**config.mk**
```make
export PLATFORM = asap7
export DESIGN_NAME = multicycle_controller
export DESIGN_NICKNAME = d
export VERILOG_FILES = /design/src/rtl/multicycle_controller.sv
export SDC_FILE = /design/constraint.sdc
export NUM_CORES = 1
export LEC_CHECK = 0
export BUFFER_PORTS_ARGS = -buffer_cell BUFx2_ASAP7_75t_R
export CELL_PAD_IN_SITES_DETAIL_PLACEMENT = 1
export CELL_PAD_IN_SITES_GLOBAL_PLACEMENT = 1
export CORE_UTILIZATION = 38
export CORNER = WC
export CTS_CLUSTER_SIZE = 12
export DETAILED_ROUTE_END_ITERATION = 6
export PLACE_DENSITY_LB_ADDON = 0.1
export RECOVER_POWER = 50
export REMOVE_ABC_BUFFERS = 1
export SLEW_MARGIN = 40
export SYNTH_ARGS = -nofsm -noshare
export SYNTH_HDL_FRONTEND = slang
export SYNTH_SLANG_ARGS = --single-unit
```
**constraint.sdc**
```tcl
# times in ps, capacitances in fF
create_clock -name clk -period 600 [get_ports clk]
set_input_delay 90 -clock clk [delete_from_list [all_inputs] [get_ports clk]]
set_output_delay 90 -clock clk [all_outputs]
set_load 5 [all_outputs]
```
**src/rtl/multicycle_controller.sv**
```systemverilog
// multicycle_controller
//
// Moore-style sequencer for the single-bus CPU datapath. Each instruction
// (add, sub, ori, lw, sw, beq) is stepped through FETCH, DECODE, EXEC,
// MEM and WB. The controller waits on the memory ready handshake in FETCH
// and MEM.
//
// Optional feature: define MC_ILLEGAL_TRAP_EN to trap unsupported
// instructions in HALT with a sticky illegal flag. Without the macro an
// unsupported instruction executes as a NOP and illegal is tied to 0.
//
// Ports:
//   clk        rising-edge clock
//   rst_n      synchronous active-low reset
//   opcode     IR[31:26], valid from DECODE onward
//   funct      IR[5:0]
//   zero       ALU zero flag, sampled in EXEC
//   mem_ready  memory completes the current access this cycle
//   MemRd      memory read request
//   MemWr      memory write request
//   IorD       0: address = PC, 1: address = ALU result register
//   IRWr       load IR from memory data
//   PCWr       load PC
//   nPC_sel    0: PC+4, 1: branch target
//   RegWr      register file write enable
//   RegDst     1: destination is rd
//   ExtOp      1: sign-extend the immediate
//   ALUSrc     1: ALU B operand is the immediate
//   MemtoReg   1: write-back data comes from memory
//   ALUctr     010 add, 110 sub, 001 or
//   state      current state, for debug
//   illegal    sticky unsupported-instruction flag
module multicycle_controller (
    input  logic       clk,
    input  logic       rst_n,
    input  logic [5:0] opcode,
    input  logic [5:0] funct,
    input  logic       zero,
    input  logic       mem_ready,
    output logic       MemRd,
    output logic       MemWr,
    output logic       IorD,
    output logic       IRWr,
    output logic       PCWr,
    output logic       nPC_sel,
    output logic       RegWr,
    output logic       RegDst,
    output logic       ExtOp,
    output logic       ALUSrc,
    output logic       MemtoReg,
    output logic [2:0] ALUctr,
    output logic [2:0] state,
    output logic       illegal
);

    typedef enum logic [2:0] {
        S_FETCH  = 3'd0,
        S_DECODE = 3'd1,
        S_EXEC   = 3'd2,
        S_MEM    = 3'd3,
        S_WB     = 3'd4,
        S_HALT   = 3'd5
    } state_t;

    // Bit positions inside the one-hot instruction class register.
    localparam int C_ADD = 0;
    localparam int C_SUB = 1;
    localparam int C_ORI = 2;
    localparam int C_LW  = 3;
    localparam int C_SW  = 4;
    localparam int C_BEQ = 5;
    localparam int C_BAD = 6;

    state_t     state_r;
    state_t     state_nxt_s;
    logic [6:0] cls_r;
    logic [6:0] cls_nxt_s;
    logic       illegal_r;
    logic       illegal_nxt_s;
    logic [2:0] alu_exec_s;
    logic       alusrc_exec_s;
    logic       extop_exec_s;

    // Map opcode/funct to a one-hot class; anything unrecognised is bad.
    function automatic logic [6:0] decode_class(input logic [5:0] op, input logic [5:0] fn);
        logic [6:0] c;
        c = 7'b000_0000;
        case (op)
            6'h00: begin
                case (fn)
                    6'h20:   c[C_ADD] = 1'b1;
                    6'h22:   c[C_SUB] = 1'b1;
                    default: c[C_BAD] = 1'b1;
                endcase
            end
            6'h0D:   c[C_ORI] = 1'b1;
            6'h23:   c[C_LW]  = 1'b1;
            6'h2B:   c[C_SW]  = 1'b1;
            6'h04:   c[C_BEQ] = 1'b1;
            default: c[C_BAD] = 1'b1;
        endcase
        return c;
    endfunction

    // ALU controls shared by EXEC and WB so the ALU result stays stable into write-back.
    assign alu_exec_s    = (cls_r[C_SUB] | cls_r[C_BEQ]) ? 3'b110 :
                           (cls_r[C_ORI]                 ? 3'b001 : 3'b010);
    assign alusrc_exec_s = cls_r[C_ORI] | cls_r[C_LW] | cls_r[C_SW];
    assign extop_exec_s  = cls_r[C_LW] | cls_r[C_SW];

    // State, class and illegal flag registers with synchronous active-low reset.
    always_ff @(posedge clk) begin
        if (!rst_n) begin
            state_r   <= S_FETCH;
            cls_r     <= 7'b000_0000;
            illegal_r <= 1'b0;
        end else begin
            state_r   <= state_nxt_s;
            cls_r     <= cls_nxt_s;
            illegal_r <= illegal_nxt_s;
        end
    end

    // Next-state, class latch and per-state datapath controls.
    always_comb begin
        state_nxt_s = state_r;
        cls_nxt_s   = cls_r;
        MemRd       = 1'b0;
        MemWr       = 1'b0;
        IorD        = 1'b0;
        IRWr        = 1'b0;
        PCWr        = 1'b0;
        nPC_sel     = 1'b0;
        RegWr       = 1'b0;
        RegDst      = 1'b0;
        ExtOp       = 1'b0;
        ALUSrc      = 1'b0;
        MemtoReg    = 1'b0;
        ALUctr      = 3'b010;
        case (state_r)
            S_FETCH: begin
                MemRd = 1'b1;
                if (mem_ready) begin
                    IRWr        = 1'b1;
                    PCWr        = 1'b1;
                    state_nxt_s = S_DECODE;
                end else begin
                    state_nxt_s = S_FETCH;
                end
            end
            S_DECODE: begin
                cls_nxt_s   = decode_class(opcode, funct);
                state_nxt_s = S_EXEC;
            end
            S_EXEC: begin
                ALUctr = alu_exec_s;
                ALUSrc = alusrc_exec_s;
                ExtOp  = extop_exec_s;
                if (cls_r[C_ADD] | cls_r[C_SUB] | cls_r[C_ORI]) begin
                    state_nxt_s = S_WB;
                end else if (cls_r[C_LW] | cls_r[C_SW]) begin
                    state_nxt_s = S_MEM;
                end else if (cls_r[C_BEQ]) begin
                    nPC_sel     = 1'b1;
                    PCWr        = zero;
                    state_nxt_s = S_FETCH;
                end else begin
`ifdef MC_ILLEGAL_TRAP_EN
                    state_nxt_s = S_HALT;
`else
                    state_nxt_s = S_FETCH;
`endif
                end
            end
            S_MEM: begin
                IorD   = 1'b1;
                MemRd  = cls_r[C_LW];
                MemWr  = cls_r[C_SW];
                ALUctr = 3'b010;
                ALUSrc = 1'b1;
                ExtOp  = 1'b1;
                if (!mem_ready) begin
                    state_nxt_s = S_MEM;
                end else if (cls_r[C_LW]) begin
                    state_nxt_s = S_WB;
                end else begin
                    state_nxt_s = S_FETCH;
                end
            end
            S_WB: begin
                RegWr       = 1'b1;
                RegDst      = cls_r[C_ADD] | cls_r[C_SUB];
                MemtoReg    = cls_r[C_LW];
                ALUctr      = alu_exec_s;
                ALUSrc      = alusrc_exec_s;
                ExtOp       = extop_exec_s;
                state_nxt_s = S_FETCH;
            end
            S_HALT: begin
`ifdef MC_ILLEGAL_TRAP_EN
                state_nxt_s = S_HALT;
`else
                state_nxt_s = S_FETCH;
`endif
            end
            default: begin
                state_nxt_s = S_FETCH;
            end
        endcase
    end

`ifdef MC_ILLEGAL_TRAP_EN
    // Sticky: rises together with the entry into HALT, cleared only by reset.
    assign illegal_nxt_s = illegal_r | (state_nxt_s == S_HALT);
`else
    assign illegal_nxt_s = 1'b0;
`endif

    assign state   = state_r;
    assign illegal = illegal_r;

endmodule
```
## Yosys cells after proc, flatten, opt, wreduce, memory -nomap -nowiden

Index checks and enable logic that the tools add are counted.

| word-level totals | value |
|---|---|
| bits in registers | 9 |
| bits in latches | 0 |
| bits in writable memories | 0 |
| memory bits (read-only) | 0 |
| output and inout bits | 18 |
| word-level logic and storage cells | 55 |
| memories | 0 |

| operators by class | value |
|---|---|
| $add $sub $neg | 0 |
| multiply operators | 0 |
| div/mod/pow operators | 0 |
| magnitude comparators | 0 |
| eq/ne operators | 10 |
| shifts and indexed selects | 0 |
| multiplexer cells | 34 |
| bitwise gates (word level) | 6 |
| reductions and logical operators | 3 |

Operators by type and width:

| cell | count |
|---|---|
| equality test 6 bit, second input constant | 4 |
| two-way mux 1 bit | 21 |
| two-way mux 3 bit | 5 |
| one-hot mux 3 bit (4 select lines) | 1 |
| one-hot mux 1 bit (2 select lines) | 4 |
| equality test 3 x 2 -> 1 bit, second input constant | 2 |
| equality test 6 x 3 -> 1 bit, second input constant | 1 |
| equality test 6 x 4 -> 1 bit, second input constant | 1 |
| zero test 6 bit | 1 |
| two-way mux 2 bit | 3 |
| bitwise OR 1 bit | 6 |
| equality test 3 x 1 -> 1 bit, second input constant | 1 |
| equality test 3 bit, second input constant | 1 |
| zero test 3 bit | 1 |
| OR reduction 2 bit | 1 |

## Longest topological paths before layout

Gate-level depths: netlist of run 1.

| depth | value |
|---|---|
| depth in word-level cells | 4 |
| depth in mapped cells | 7 |

## Worst setup path after synthesis of run 1

No wires, ideal clock.

| path | value |
|---|---|
| path kind | register to output |
| start | register state_r[2] (netlist: state[2]) |
| end | output port ALUctr[0] |
| arrival time | 329.5 ps |
| required time | 510.0 ps |
| setup slack | 180.5 ps |
| cell stages (with the launch flop) | 6 |
| cells stage by stage | DFFHQNx1 > BUFx12f > XOR2x2 > NAND2x1 > OR3x1 > INVx1 |

| between the ends | value |
|---|---|
| word-level cells in the longest chain between the ends | 3 |
| elaborated cells on any way between the ends | 4 |

Ends and longest elaborated chain:

| item | RTL line | RTL |
|---|---|---|
| start: declaration | 74 | `state_t state_r;` |
| start signal: assignment | 118 | `state_r <= state_nxt_s;` |
| equality test 3 x 2 -> 1 bit or equality test 3 bit (tied branches) | 140 | `case (state_r)` |
| OR reduction 2 bit (no line) (*) | n/a |  |
| two-way mux 3 bit (*) | 140 |  |
| end: declaration | 51 | `output logic [2:0] ALUctr,` |

Mark *: on every way between the ends. The rest lies on a longest branch, timed or not.

## Worst setup path after layout of run 1

| path | value |
|---|---|
| start | register state_r[2] (netlist: state[2]) |
| end | output port PCWr |

| between the ends | value |
|---|---|
| word-level cells in the longest chain between the ends | 2 |
| elaborated cells on any way between the ends | 3 |

Ends and longest elaborated chain:

| item | RTL line | RTL |
|---|---|---|
| equality test 3 x 2 -> 1 bit or zero test 3 bit (tied branches) | 140 |  |
| one-hot mux 1 bit (2 select lines) (*) | 140 |  |
| end: declaration | 44 | `output logic PCWr,` |

Marks and branches as above.

==> impl_metrics.csv, run 1 <==
group,metric,value,unit
run_status,status,"finished clean",
final_layout,nNetsFinal,132,
timing,drv_slew,0,
global_routing,grt-ovfl-total,0,
run,maxCapViolations,0,
placement,portBuffers,32,
route,drc_errors,0,
final_layout,post-route-util,0.504,
route,drt_pass1_iterations,2,
critical_path,crit_fanout,10,
timing,worst_pin_slew,170,ps
placement,dp_hpwl,189,µm
clock_tree,cts_buffer_depth,2,
min_path,min_path_type,"in -> reg",
timing,maxSlewHeadroom,0.469,
final_layout,fill_cells,210,
floorplanning,dieArea,51.8,µm²
clock_tree,htreeDepth,1,
clock_tree,numCtsBuffers,3,
pwr,power,35.1,µW
critical_path,cp-start-kind,"register",
critical_path,cpPeakStageDelay,148,ps
floorplanning,initial_utilization,0.412,
clock_tree,root_buffer,"BUFx2",
clock_tree,clk_pin_slew,26,ps
pwr,combPwrFrac,0.269,
critical_path,critPathTopFamily,"flip-flops",
pwr,p_clk_frac,0.277,
critical_path,endpoint_kind,"output pin",
floorplanning,rows,18,
global_routing,grt_max_degree,13,
floorplanning,core_area,24.9,µm²
clock_tree,cts_resized,0,
global_routing,grtUsageTotal,0.0543,
critical_path,required,510,ps
route,drt-initial-drc-count,17,
pwr,p_sw,10.7,µW
route,routed_wirelength,215,µm
pwr,power_density,2790,nW/µm²
pwr,p_leak,173,nW
clock_tree,ctsHoldBuffers,0,
critical_path,cp_num_buf_inv,1,
pwr,swShare,0.304,
final_layout,syn_to_final_growth,22.3,%
timing,fin_tns_setup,0,ps
timing,rsz0062_at_grt,"false",
final_layout,final_cell_mix,"BUFx2 (36), INVx1 (13), DFFHQNx1 (9)",
floorplanning,die_h,7.20,µm
critical_path,path_class,"reg -> out",
synthesis,ys_types,31,
pwr,power_frac_seq,0.455,
clock_tree,cts_tree,"done",
critical_path,cp_slowest_cell,"DFFHQNx1",
final_layout,diodes,0,
clock_tree,clock_latency,56,ps
clock_tree,cts_sinks,9,
clock_tree,cts_setup_buffers,0,
timing,fmax,2000,MHz
synthesis,synth_area,10.3,µm²
timing,period_needed,501,ps
synthesis,synth_seq_area_share,0.255,
synthesis,syn_inst,91,
floorplanning,fp.dieW,7.20,µm
synthesis,synth-seq-cells,9,
pwr,vdd_drop_max,0.000954,V
final_layout,drive_above_1_share,0.470,
global_routing,grt_pass1_vias,868,
timing,fin_crit_sh,0.834,
global_routing,grt_pass1_wl,354,µm
synthesis,syn_avg_cell_area,0.113,µm²
pwr,p_int,24.2,µW
timing,fin_skew,3.46,ps
synthesis,yosys_warnings,1,
route,post_drt_wl_per_cell,1.42,µm
timing,finalHoldViolCount,0,
critical_path,crit_arrival,411,ps
floorplanning,io_pins,34,
final_layout,seq_area,2.62,µm²
synthesis,async_flop_share,0,
synthesis,synth_ff_type,"DFFHQNx1",
final_layout,multi_input_comb_area,5.26,µm²
route,num_vias,828,
route,ant_nets,0,
final_layout,final_common_cell,"BUFx2",
placement,gp_congestion,0.493,
route,via_per_inst,5.48,
critical_path,crit_path_cell_trace,"AND4x1 -> AND4x2 -> AO21x1 -> BUFx2",
timing,setup_violations,0,
[worst register-to-register path, stage by stage (launching register included)]
cell and delay (ps):
DFFHQNx1 148, AND3x1 127, AND4x1 70, OA21x2 34
[worst paths after layout]
kind / from / endpoint / slack (ps) / depth (start not counted)
worst max-delay path: state[2] / PCWr / 99 / 4
worst min register to register: cls_r[0] / cls_r[0] / 121 / 2
worst max register to register: state[2] / cls_r[4] / 206 / 3
worst min-delay path: rst_n / cls_r[3] / 77 / 2
[metrics by stage]
| stage | setup WS, ps | instance area [µm²] | hold WS, ps | std cells |
|---|---|---|---|---|
| after global routing | 85.8 | 12.6 | 75.9 | 151 |
| after CTS | 96.1 | 12.6 | 76.5 | 151 |
| after global placement | 166 | 12.3 | 121 | 147 |
| after detailed placement | 162 | 12.3 | 122 | 147 |
| final | 99.4 | 12.6 | 77.2 | 151 |
| after floorplan | 148 | 8.94 | 95.0 | 79 |
[cell families after synthesis]
family / share of synthesized area
AO/OA/AOI/OAI: 0.187
XOR/XNOR: 0.0156
buffers and inverters: 0.224
flip-flops: 0.255
other: 0.00426
AND/OR/NAND/NOR: 0.313
[power by group through the flow]
stage / Combinational [mW] / Clock [mW] / Sequential (mW)
after floorplan: 0.00627 / 0 / 0.0163
after global placement: 0.00946 / 0 / 0.0164
after detailed placement: 0.00954 / 0 / 0.0164
after CTS: 0.00955 / 0.00987 / 0.0159
after global routing: 0.00987 / 0.0105 / 0.0160
final: 0.00943 / 0.00970 / 0.0159
[layer usage]
layer | track usage | up-vias | wire [µm]
M2 | 0.0967 | 418 | 78
M6 | 0 | 0 | 0
M4 | 0.0254 | 15 | 22
M7 | 0 | - | 0
M1 | - | 348 | -
M5 | 0.0377 | 0 | 15
M3 | 0.108 | 47 | 99
[flip-flops by register name, summed over array words and instances, names as in the netlist]
name / count
cls_r: 6
state: 3
[final cells by class]
cell class	count	share of cell area
multi-input cells	52	0.419
flip-flops and latches	9	0.209
repair buffers	32	0.186
well taps	36	0.0835
inverters	17	0.0766
clock buffers	4	0.0232
tie cells	1	0.00348
[cell usage after synthesis, types with 2 or more instances]
library cell | number | area [µm²]
AND3x1 | 3 | 0.262
AND4x1 | 6 | 0.612
AO21x1 | 2 | 0.175
BUFx2 | 4 | 0.292
BUFx3 | 4 | 0.350
BUFx6f | 3 | 0.437
DFFHQNx1 | 9 | 2.62
INVx1 | 13 | 0.569
INVx4 | 2 | 0.175
NAND2x1 | 6 | 0.525
NOR2x1 | 7 | 0.612
OA211x2 | 5 | 0.583
OA21x2 | 4 | 0.408
OAI21x1 | 3 | 0.350
OR3x1 | 2 | 0.175
OR4x1 | 3 | 0.306
No activity file was read; power rests on OpenSTA's default activity.
==> run 2: changes to the inputs <==
- ABC_AREA: not set -> 1
- CORE_UTILIZATION: 38 -> 37
- clock period: 600 -> 480 ps (I/O delays scaled with it)
==> run 2 against run 1 <==
Worst hold slack worse by 13 ps. Flip-flop and latch count stayed put. Total power is 42% higher. Utilization is 0.51 points lower. Global-route usage is 0.32 points lower. Critical path depth is 2 higher. Clock power is 26% higher. Combinational power is 81% higher. Sequential power is 28% higher. Design area is 19% higher. Critical endpoint is now ALUctr[1]. Largest power group unchanged.
==> impl_metrics.csv, run 2 <==
group,metric,value,unit
clock_tree,cts_tree,"done",
clock_tree,root_buffer,"BUFx2",
synthesis,yosys-top-cells-count,"INVx1 (17), NOR2x1 (13), NAND2x1 (10)",
final_layout,nNetsFinal,155,
synthesis,syn_inst,103,
critical_path,cp-start-kind,"register",
synthesis,synth_area_leaders,"DFFHQNx1 (23%), NOR2x1 (9.8%), AOI21x1 (9.0%)",
final_layout,diodes,0,
timing,fin_tns_setup,0,ps
timing,fmax,2180,MHz
floorplanning,die_h,7.61,µm
route,drc_errors,0,
final_layout,design_area,15.0,µm²
critical_path,required,408,ps
synthesis,ys_types,26,
min_path,min_path_type,"in -> reg",
critical_path,crit_path_cell_trace,"NAND3x1 -> INVx3 -> OAI21x1 -> NOR2x2 -> INVx4 -> BUFx2",
global_routing,grt_max_degree,11,
timing,fin_skew,3.62,ps
synthesis,synth_area,11.6,µm²
timing,setup_ws,21.0,ps
clock_tree,htreeDepth,1,
timing,finalHoldViolCount,0,
synthesis,synth_ff_type,"DFFHQNx1",
global_routing,grt_pass1_vias,933,
clock_tree,numCtsBuffers,3,
timing,period_needed,459,ps
floorplanning,dieArea,57.9,µm²
floorplanning,rows,20,
timing,drv_slew,0,
clock_tree,clock_latency,56,ps
timing,hold_ws,63.8,ps
pwr,p_leak,190,nW
clock_tree,cts_sinks,9,
synthesis,yosysTopAreaCell,"DFFHQNx1",
route,routed_wirelength,224,µm
route,num_vias,898,
global_routing,grt-ovfl-total,0,
timing,worst_pin_slew,144,ps
synthesis,yosys_warnings,1,
pwr,vdd_drop_max,0.00174,V
route,post_drt_wl_per_cell,1.26,µm
clock_tree,cts_buffer_depth,2,
floorplanning,initial_utilization,0.387,
timing,setup_violations,0,
critical_path,cp_num_buf_inv,3,
route,drt-initial-drc-count,1,
global_routing,grtUsageTotal,0.0511,
final_layout,regMostFlops,"cls_r",
placement,dp_hpwl,206,µm
critical_path,cp_slowest_cell,"DFFHQNx1",
critical_path,endpoint_kind,"output pin",
placement,dpl.cell_count,172,
run,maxCapViolations,0,
final_layout,drive_above_1_share,0.413,
floorplanning,io_pins,34,
global_routing,grt_pass1_wl,393,µm
timing,fin_crit_sh,0.956,
final_layout,final_cell_mix,"BUFx2 (39), INVx1 (18), NOR2x1 (13)",
synthesis,synth_most_common_cell,"INVx1",
final_layout,syn_to_final_growth,28.8,%
critical_path,critPathTopFamily,"flip-flops",
placement,pre_cts_ws,55.4,ps
placement,gp_congestion,0.467,
route,drt_pass1_iterations,2,
pwr,power,49.7,µW
synthesis,synth_seq_area_share,0.226,
timing,maxSlewHeadroom,0.551,
timing,rsz0062_at_grt,"false",
floorplanning,fp.dieW,7.61,µm
final_layout,largest_register_ffs,6,
synthesis,synth-seq-cells,9,
synthesis,syn_avg_cell_area,0.113,µm²
clock_tree,clk_pin_slew,27,ps
final_layout,final_common_cell,"BUFx2",
route,via_per_inst,5.04,
critical_path,crit_fanout,6,
critical_path,crit_arrival,387,ps
critical_path,cpPeakStageDelay,119,ps
critical_path,path_class,"reg -> out",
final_layout,layoutNonFillerInstCount,178,
pwr,power_density,3310,nW/µm²
final_layout,post-route-util,0.499,
route,ant_nets,0,
placement,portBuffers,32,
placement,dpl_cell_area,14.6,µm²
floorplanning,core_area,30.0,µm²
synthesis,netlist.area_leader.share,0.226,
synthesis,async_flop_share,0,
run_status,status,"finished clean",
-- run 2: cell count changes after synthesis, moves of 4 or more --
| cell | before | now |
|---|---|---|
| INVx1 | 13 | 17 |
| AOI21x1 | 1 | 9 |
| BUFx3 | 4 | 0 |
| NAND3x1 | 0 | 6 |
| NOR2x1 | 7 | 13 |
| NAND2x1 | 6 | 10 |
| AND2x2 | 1 | 5 |
| OA211x2 | 5 | 0 |
| AND4x1 | 6 | 2 |
-- run 2: cell families after synthesis --
group | Yosys count | synth area share
other cells | 1 | 0.00376
simple gates | 46 | 0.420
compound gates | 20 | 0.194
flops | 9 | 0.226
buf+inv | 27 | 0.157
-- run 2: tightest hold or removal path: cells and delay by family --
kind | cells | cell delay, ps
buffers and inverters | 1 | 21
AND/OR/NAND/NOR | 2 | 31
AO/OA/AOI/OAI | 1 | 17
-- run 2: layout make-up --
class | instances | area (µm²)
Clock buffer | 4 | 0.292
Tap cell | 40 | 1.17
Sequential cell | 9 | 2.64
Tie cell | 1 | 0.0437
Inverter | 23 | 1.21
Timing Repair Buffer | 35 | 2.55
Multi-Input combinational cell | 66 | 7.09
Fill cell | 257 | 15.0
-- run 2: worst paths after layout --
check | start | endpoint | slack, ps | depth (start not counted)
min reg2reg | cls_r[5] | cls_r[5] | 108 | 2
max | state[0] | ALUctr[1] | 21 | 6
max reg2reg | state[2] | cls_r[4] | 80 | 6
min | opcode[5] | cls_r[2] | 64 | 4
-- run 2: metal layers --
layer  wire, µm  global-route usage
M2           88               0.102
M3          108               0.109
M4           17              0.0178
M5           10              0.0197
M6            0                   0
M7            0                   0
-- run 2: power breakdown --
group / internal, mW / switching [mW]
logic: 0.00664 / 0.0103
registers: 0.0190 / 0.00133
clock network: 0.00654 / 0.00563
total: 0.0322 / 0.0173
-- run 2: timing repair --
item	in CTS	in global routing
hold endpoints to repair	0	0
endpoints found under the setup margin	2	2
setup buffers	0	2
hold buffers	0	0
gates resized for setup	1	0
==> run 3: changes to the inputs <==
- CORE_UTILIZATION: 37 -> 33
- GPL_ROUTABILITY_DRIVEN: not set -> 0
- SLEW_MARGIN: 40 -> 25
- clock period: 480 -> 420 ps (I/O delays scaled with it)
==> run 3 against run 2 <==
Final cell count is 4.5% higher. Clock power rose by 16%. Worst setup slack lost 17 ps. Flip-flop and latch count is the same. Register-to-register slack lost 66 ps. Highest routed layer unchanged. Critical endpoint unchanged.
==> impl_metrics.csv, run 3 (synthesis results as in run 2) <==
group,metric,value,unit
timing,setup_violations,0,
global_routing,grt_busiest_layer,"M3",
clock_tree,cts_buffer_depth,2,
route,num_vias,865,
timing,worst_pin_slew,143,ps
final_layout,fill_cells,262,
timing,period_needed,416,ps
placement,dp_hpwl,213,µm
pwr,combPwrFrac,0.369,
route,post_drt_wl_per_cell,1.25,µm
final_layout,largest_register_ffs,6,
final_layout,diodes,0,
route,routed_wirelength,233,µm
final_layout,multi_input_comb_area,7.38,µm²
final_layout,design_area,16.1,µm²
final_layout,drive_above_1_share,0.458,
clock_tree,cts_tree,"done",
pwr,swShare,0.352,
pwr,power,58.9,µW
timing,fin_tns_setup,0,ps
global_routing,grt_max_degree,11,
pwr,vdd_drop_max,0.00181,V
clock_tree,ctsHoldBuffers,0,
global_routing,grtUsageTotal,0.0533,
pwr,p_int,37.9,µW
critical_path,required,357,ps
timing,rsz0062_at_grt,"true",
floorplanning,fp.dieW,7.94,µm
clock_tree,root_buffer,"BUFx2",
critical_path,path_class,"reg -> out",
placement,dpl_cell_area,14.8,µm²
timing,fin_crit_sh,0.990,
final_layout,final_common_cell,"BUFx2",
final_layout,regMostFlops,"cls_r",
min_path,min_path_type,"in -> reg",
critical_path,crit_arrival,353,ps
timing,fin_skew,3.81,ps
global_routing,use_m3,0.109,
floorplanning,dieArea,63.0,µm²
final_layout,seq_area,2.64,µm²
run_status,status,"finished clean",
final_layout,nNetsFinal,161,
global_routing,m2_usage,0.101,
run,maxCapViolations,0,
clock_tree,htreeDepth,1,
critical_path,endpoint_kind,"output pin",
route,ant_nets,0,
global_routing,use_m4,0.0220,
route,drc_errors,0,
pwr,p_sw,20.7,µW
pwr,power_density,3660,nW/µm²
timing,maxSlewHeadroom,0.553,
global_routing,grt_pass1_wl,413,µm
floorplanning,initial_utilization,0.349,
pwr,p_leak,221,nW
route,via_per_inst,4.65,
floorplanning,rows,21,
floorplanning,die_h,7.94,µm
timing,finalHoldViolCount,0,
floorplanning,core_area,33.4,µm²
critical_path,crit_fanout,6,
final_layout,syn_to_final_growth,38.3,%
route,drt_pass1_iterations,2,
timing,fmax,2410,MHz
pwr,p_clk_frac,0.242,
final_layout,final_cell_mix,"BUFx2 (35), INVx1 (18), NOR2x1 (12)",
clock_tree,cts_sinks,9,
pwr,power_frac_seq,0.389,
placement,portBuffers,32,
floorplanning,io_pins,34,
clock_tree,numCtsBuffers,3,
timing,drv_slew,0,
route,drt-initial-drc-count,9,
critical_path,cp-start-kind,"register",
global_routing,grt_pass1_vias,974,
clock_tree,clock_latency,57,ps
timing,hold_ws,52.9,ps
clock_tree,clk_pin_slew,26,ps
global_routing,grt-ovfl-total,0,
-- run 3: area by class of cell --
| cell class | instances | area share |
|---|---|---|
| Clock buffer | 4 | 0.0181 |
| Inverter | 23 | 0.0752 |
| Multi-Input combinational cell | 66 | 0.458 |
| Sequential cell | 9 | 0.164 |
| Tap cell | 42 | 0.0761 |
| Tie cell | 1 | 0.00272 |
| Timing Repair Buffer | 41 | 0.206 |
-- run 3: path summary, 6_finish.rpt --
| kind | from | end | slack (ps) | cells after the start |
|---|---|---|---|---|
| worst max-delay path | state[2] | ALUctr[1] | 4 | 7 |
| worst min-delay path | rst_n | state[2] | 53 | 3 |
| worst max register to register | state[2] | cls_r[3] | 14 | 7 |
| worst min register to register | cls_r[5] | cls_r[5] | 106 | 2 |
-- run 3: power groups by stage --
| stage | clock, mW | sequential (mW) | combinational, mW |
|---|---|---|---|
| 2_1_floorplan | 0 | 0.0240 | 0.0141 |
| 3_3_place_gp | 0 | 0.0238 | 0.0201 |
| 3_5_place_dp | 0 | 0.0238 | 0.0204 |
| 4_1_cts | 0.0144 | 0.0229 | 0.0218 |
| 5_1_grt | 0.0152 | 0.0230 | 0.0228 |
| 6_report | 0.0142 | 0.0229 | 0.0217 |
-- run 3: per-stage QoR --
| step | utilization | cells | setup slack, ps |
|---|---|---|---|
| finish | 0.482 | 186 | 4.20 |
| global route | 0.482 | 186 | -9.50 |
| CTS | 0.478 | 186 | 1.64 |
| detailed placement | 0.444 | 176 | 22.5 |
| global placement | 0.444 | 176 | 28.3 |
| floorplan | - | 99 | -11.5 |
-- run 3: layer usage --
layer	vias up	wire length, µm
M1	398	-
M2	421	91
M3	37	106
M4	9	25
M5	0	10
M6	0	0
M7	-	0
-- run 3: critical path, cell delays in order, from the launching register on --
cell	delay, ps
DFFHQNx2	106
BUFx6f	41
INVx8	10
AND3x4	41
OAI21x1	28
NOR2x2	27
INVx4	12
BUFx6f	28
-- run 3: timing repair --
item,in CTS,in global routing
setup buffers,6,0
resized for setup,10,7
pin swaps,3,0
setup endpoints to repair,11,7
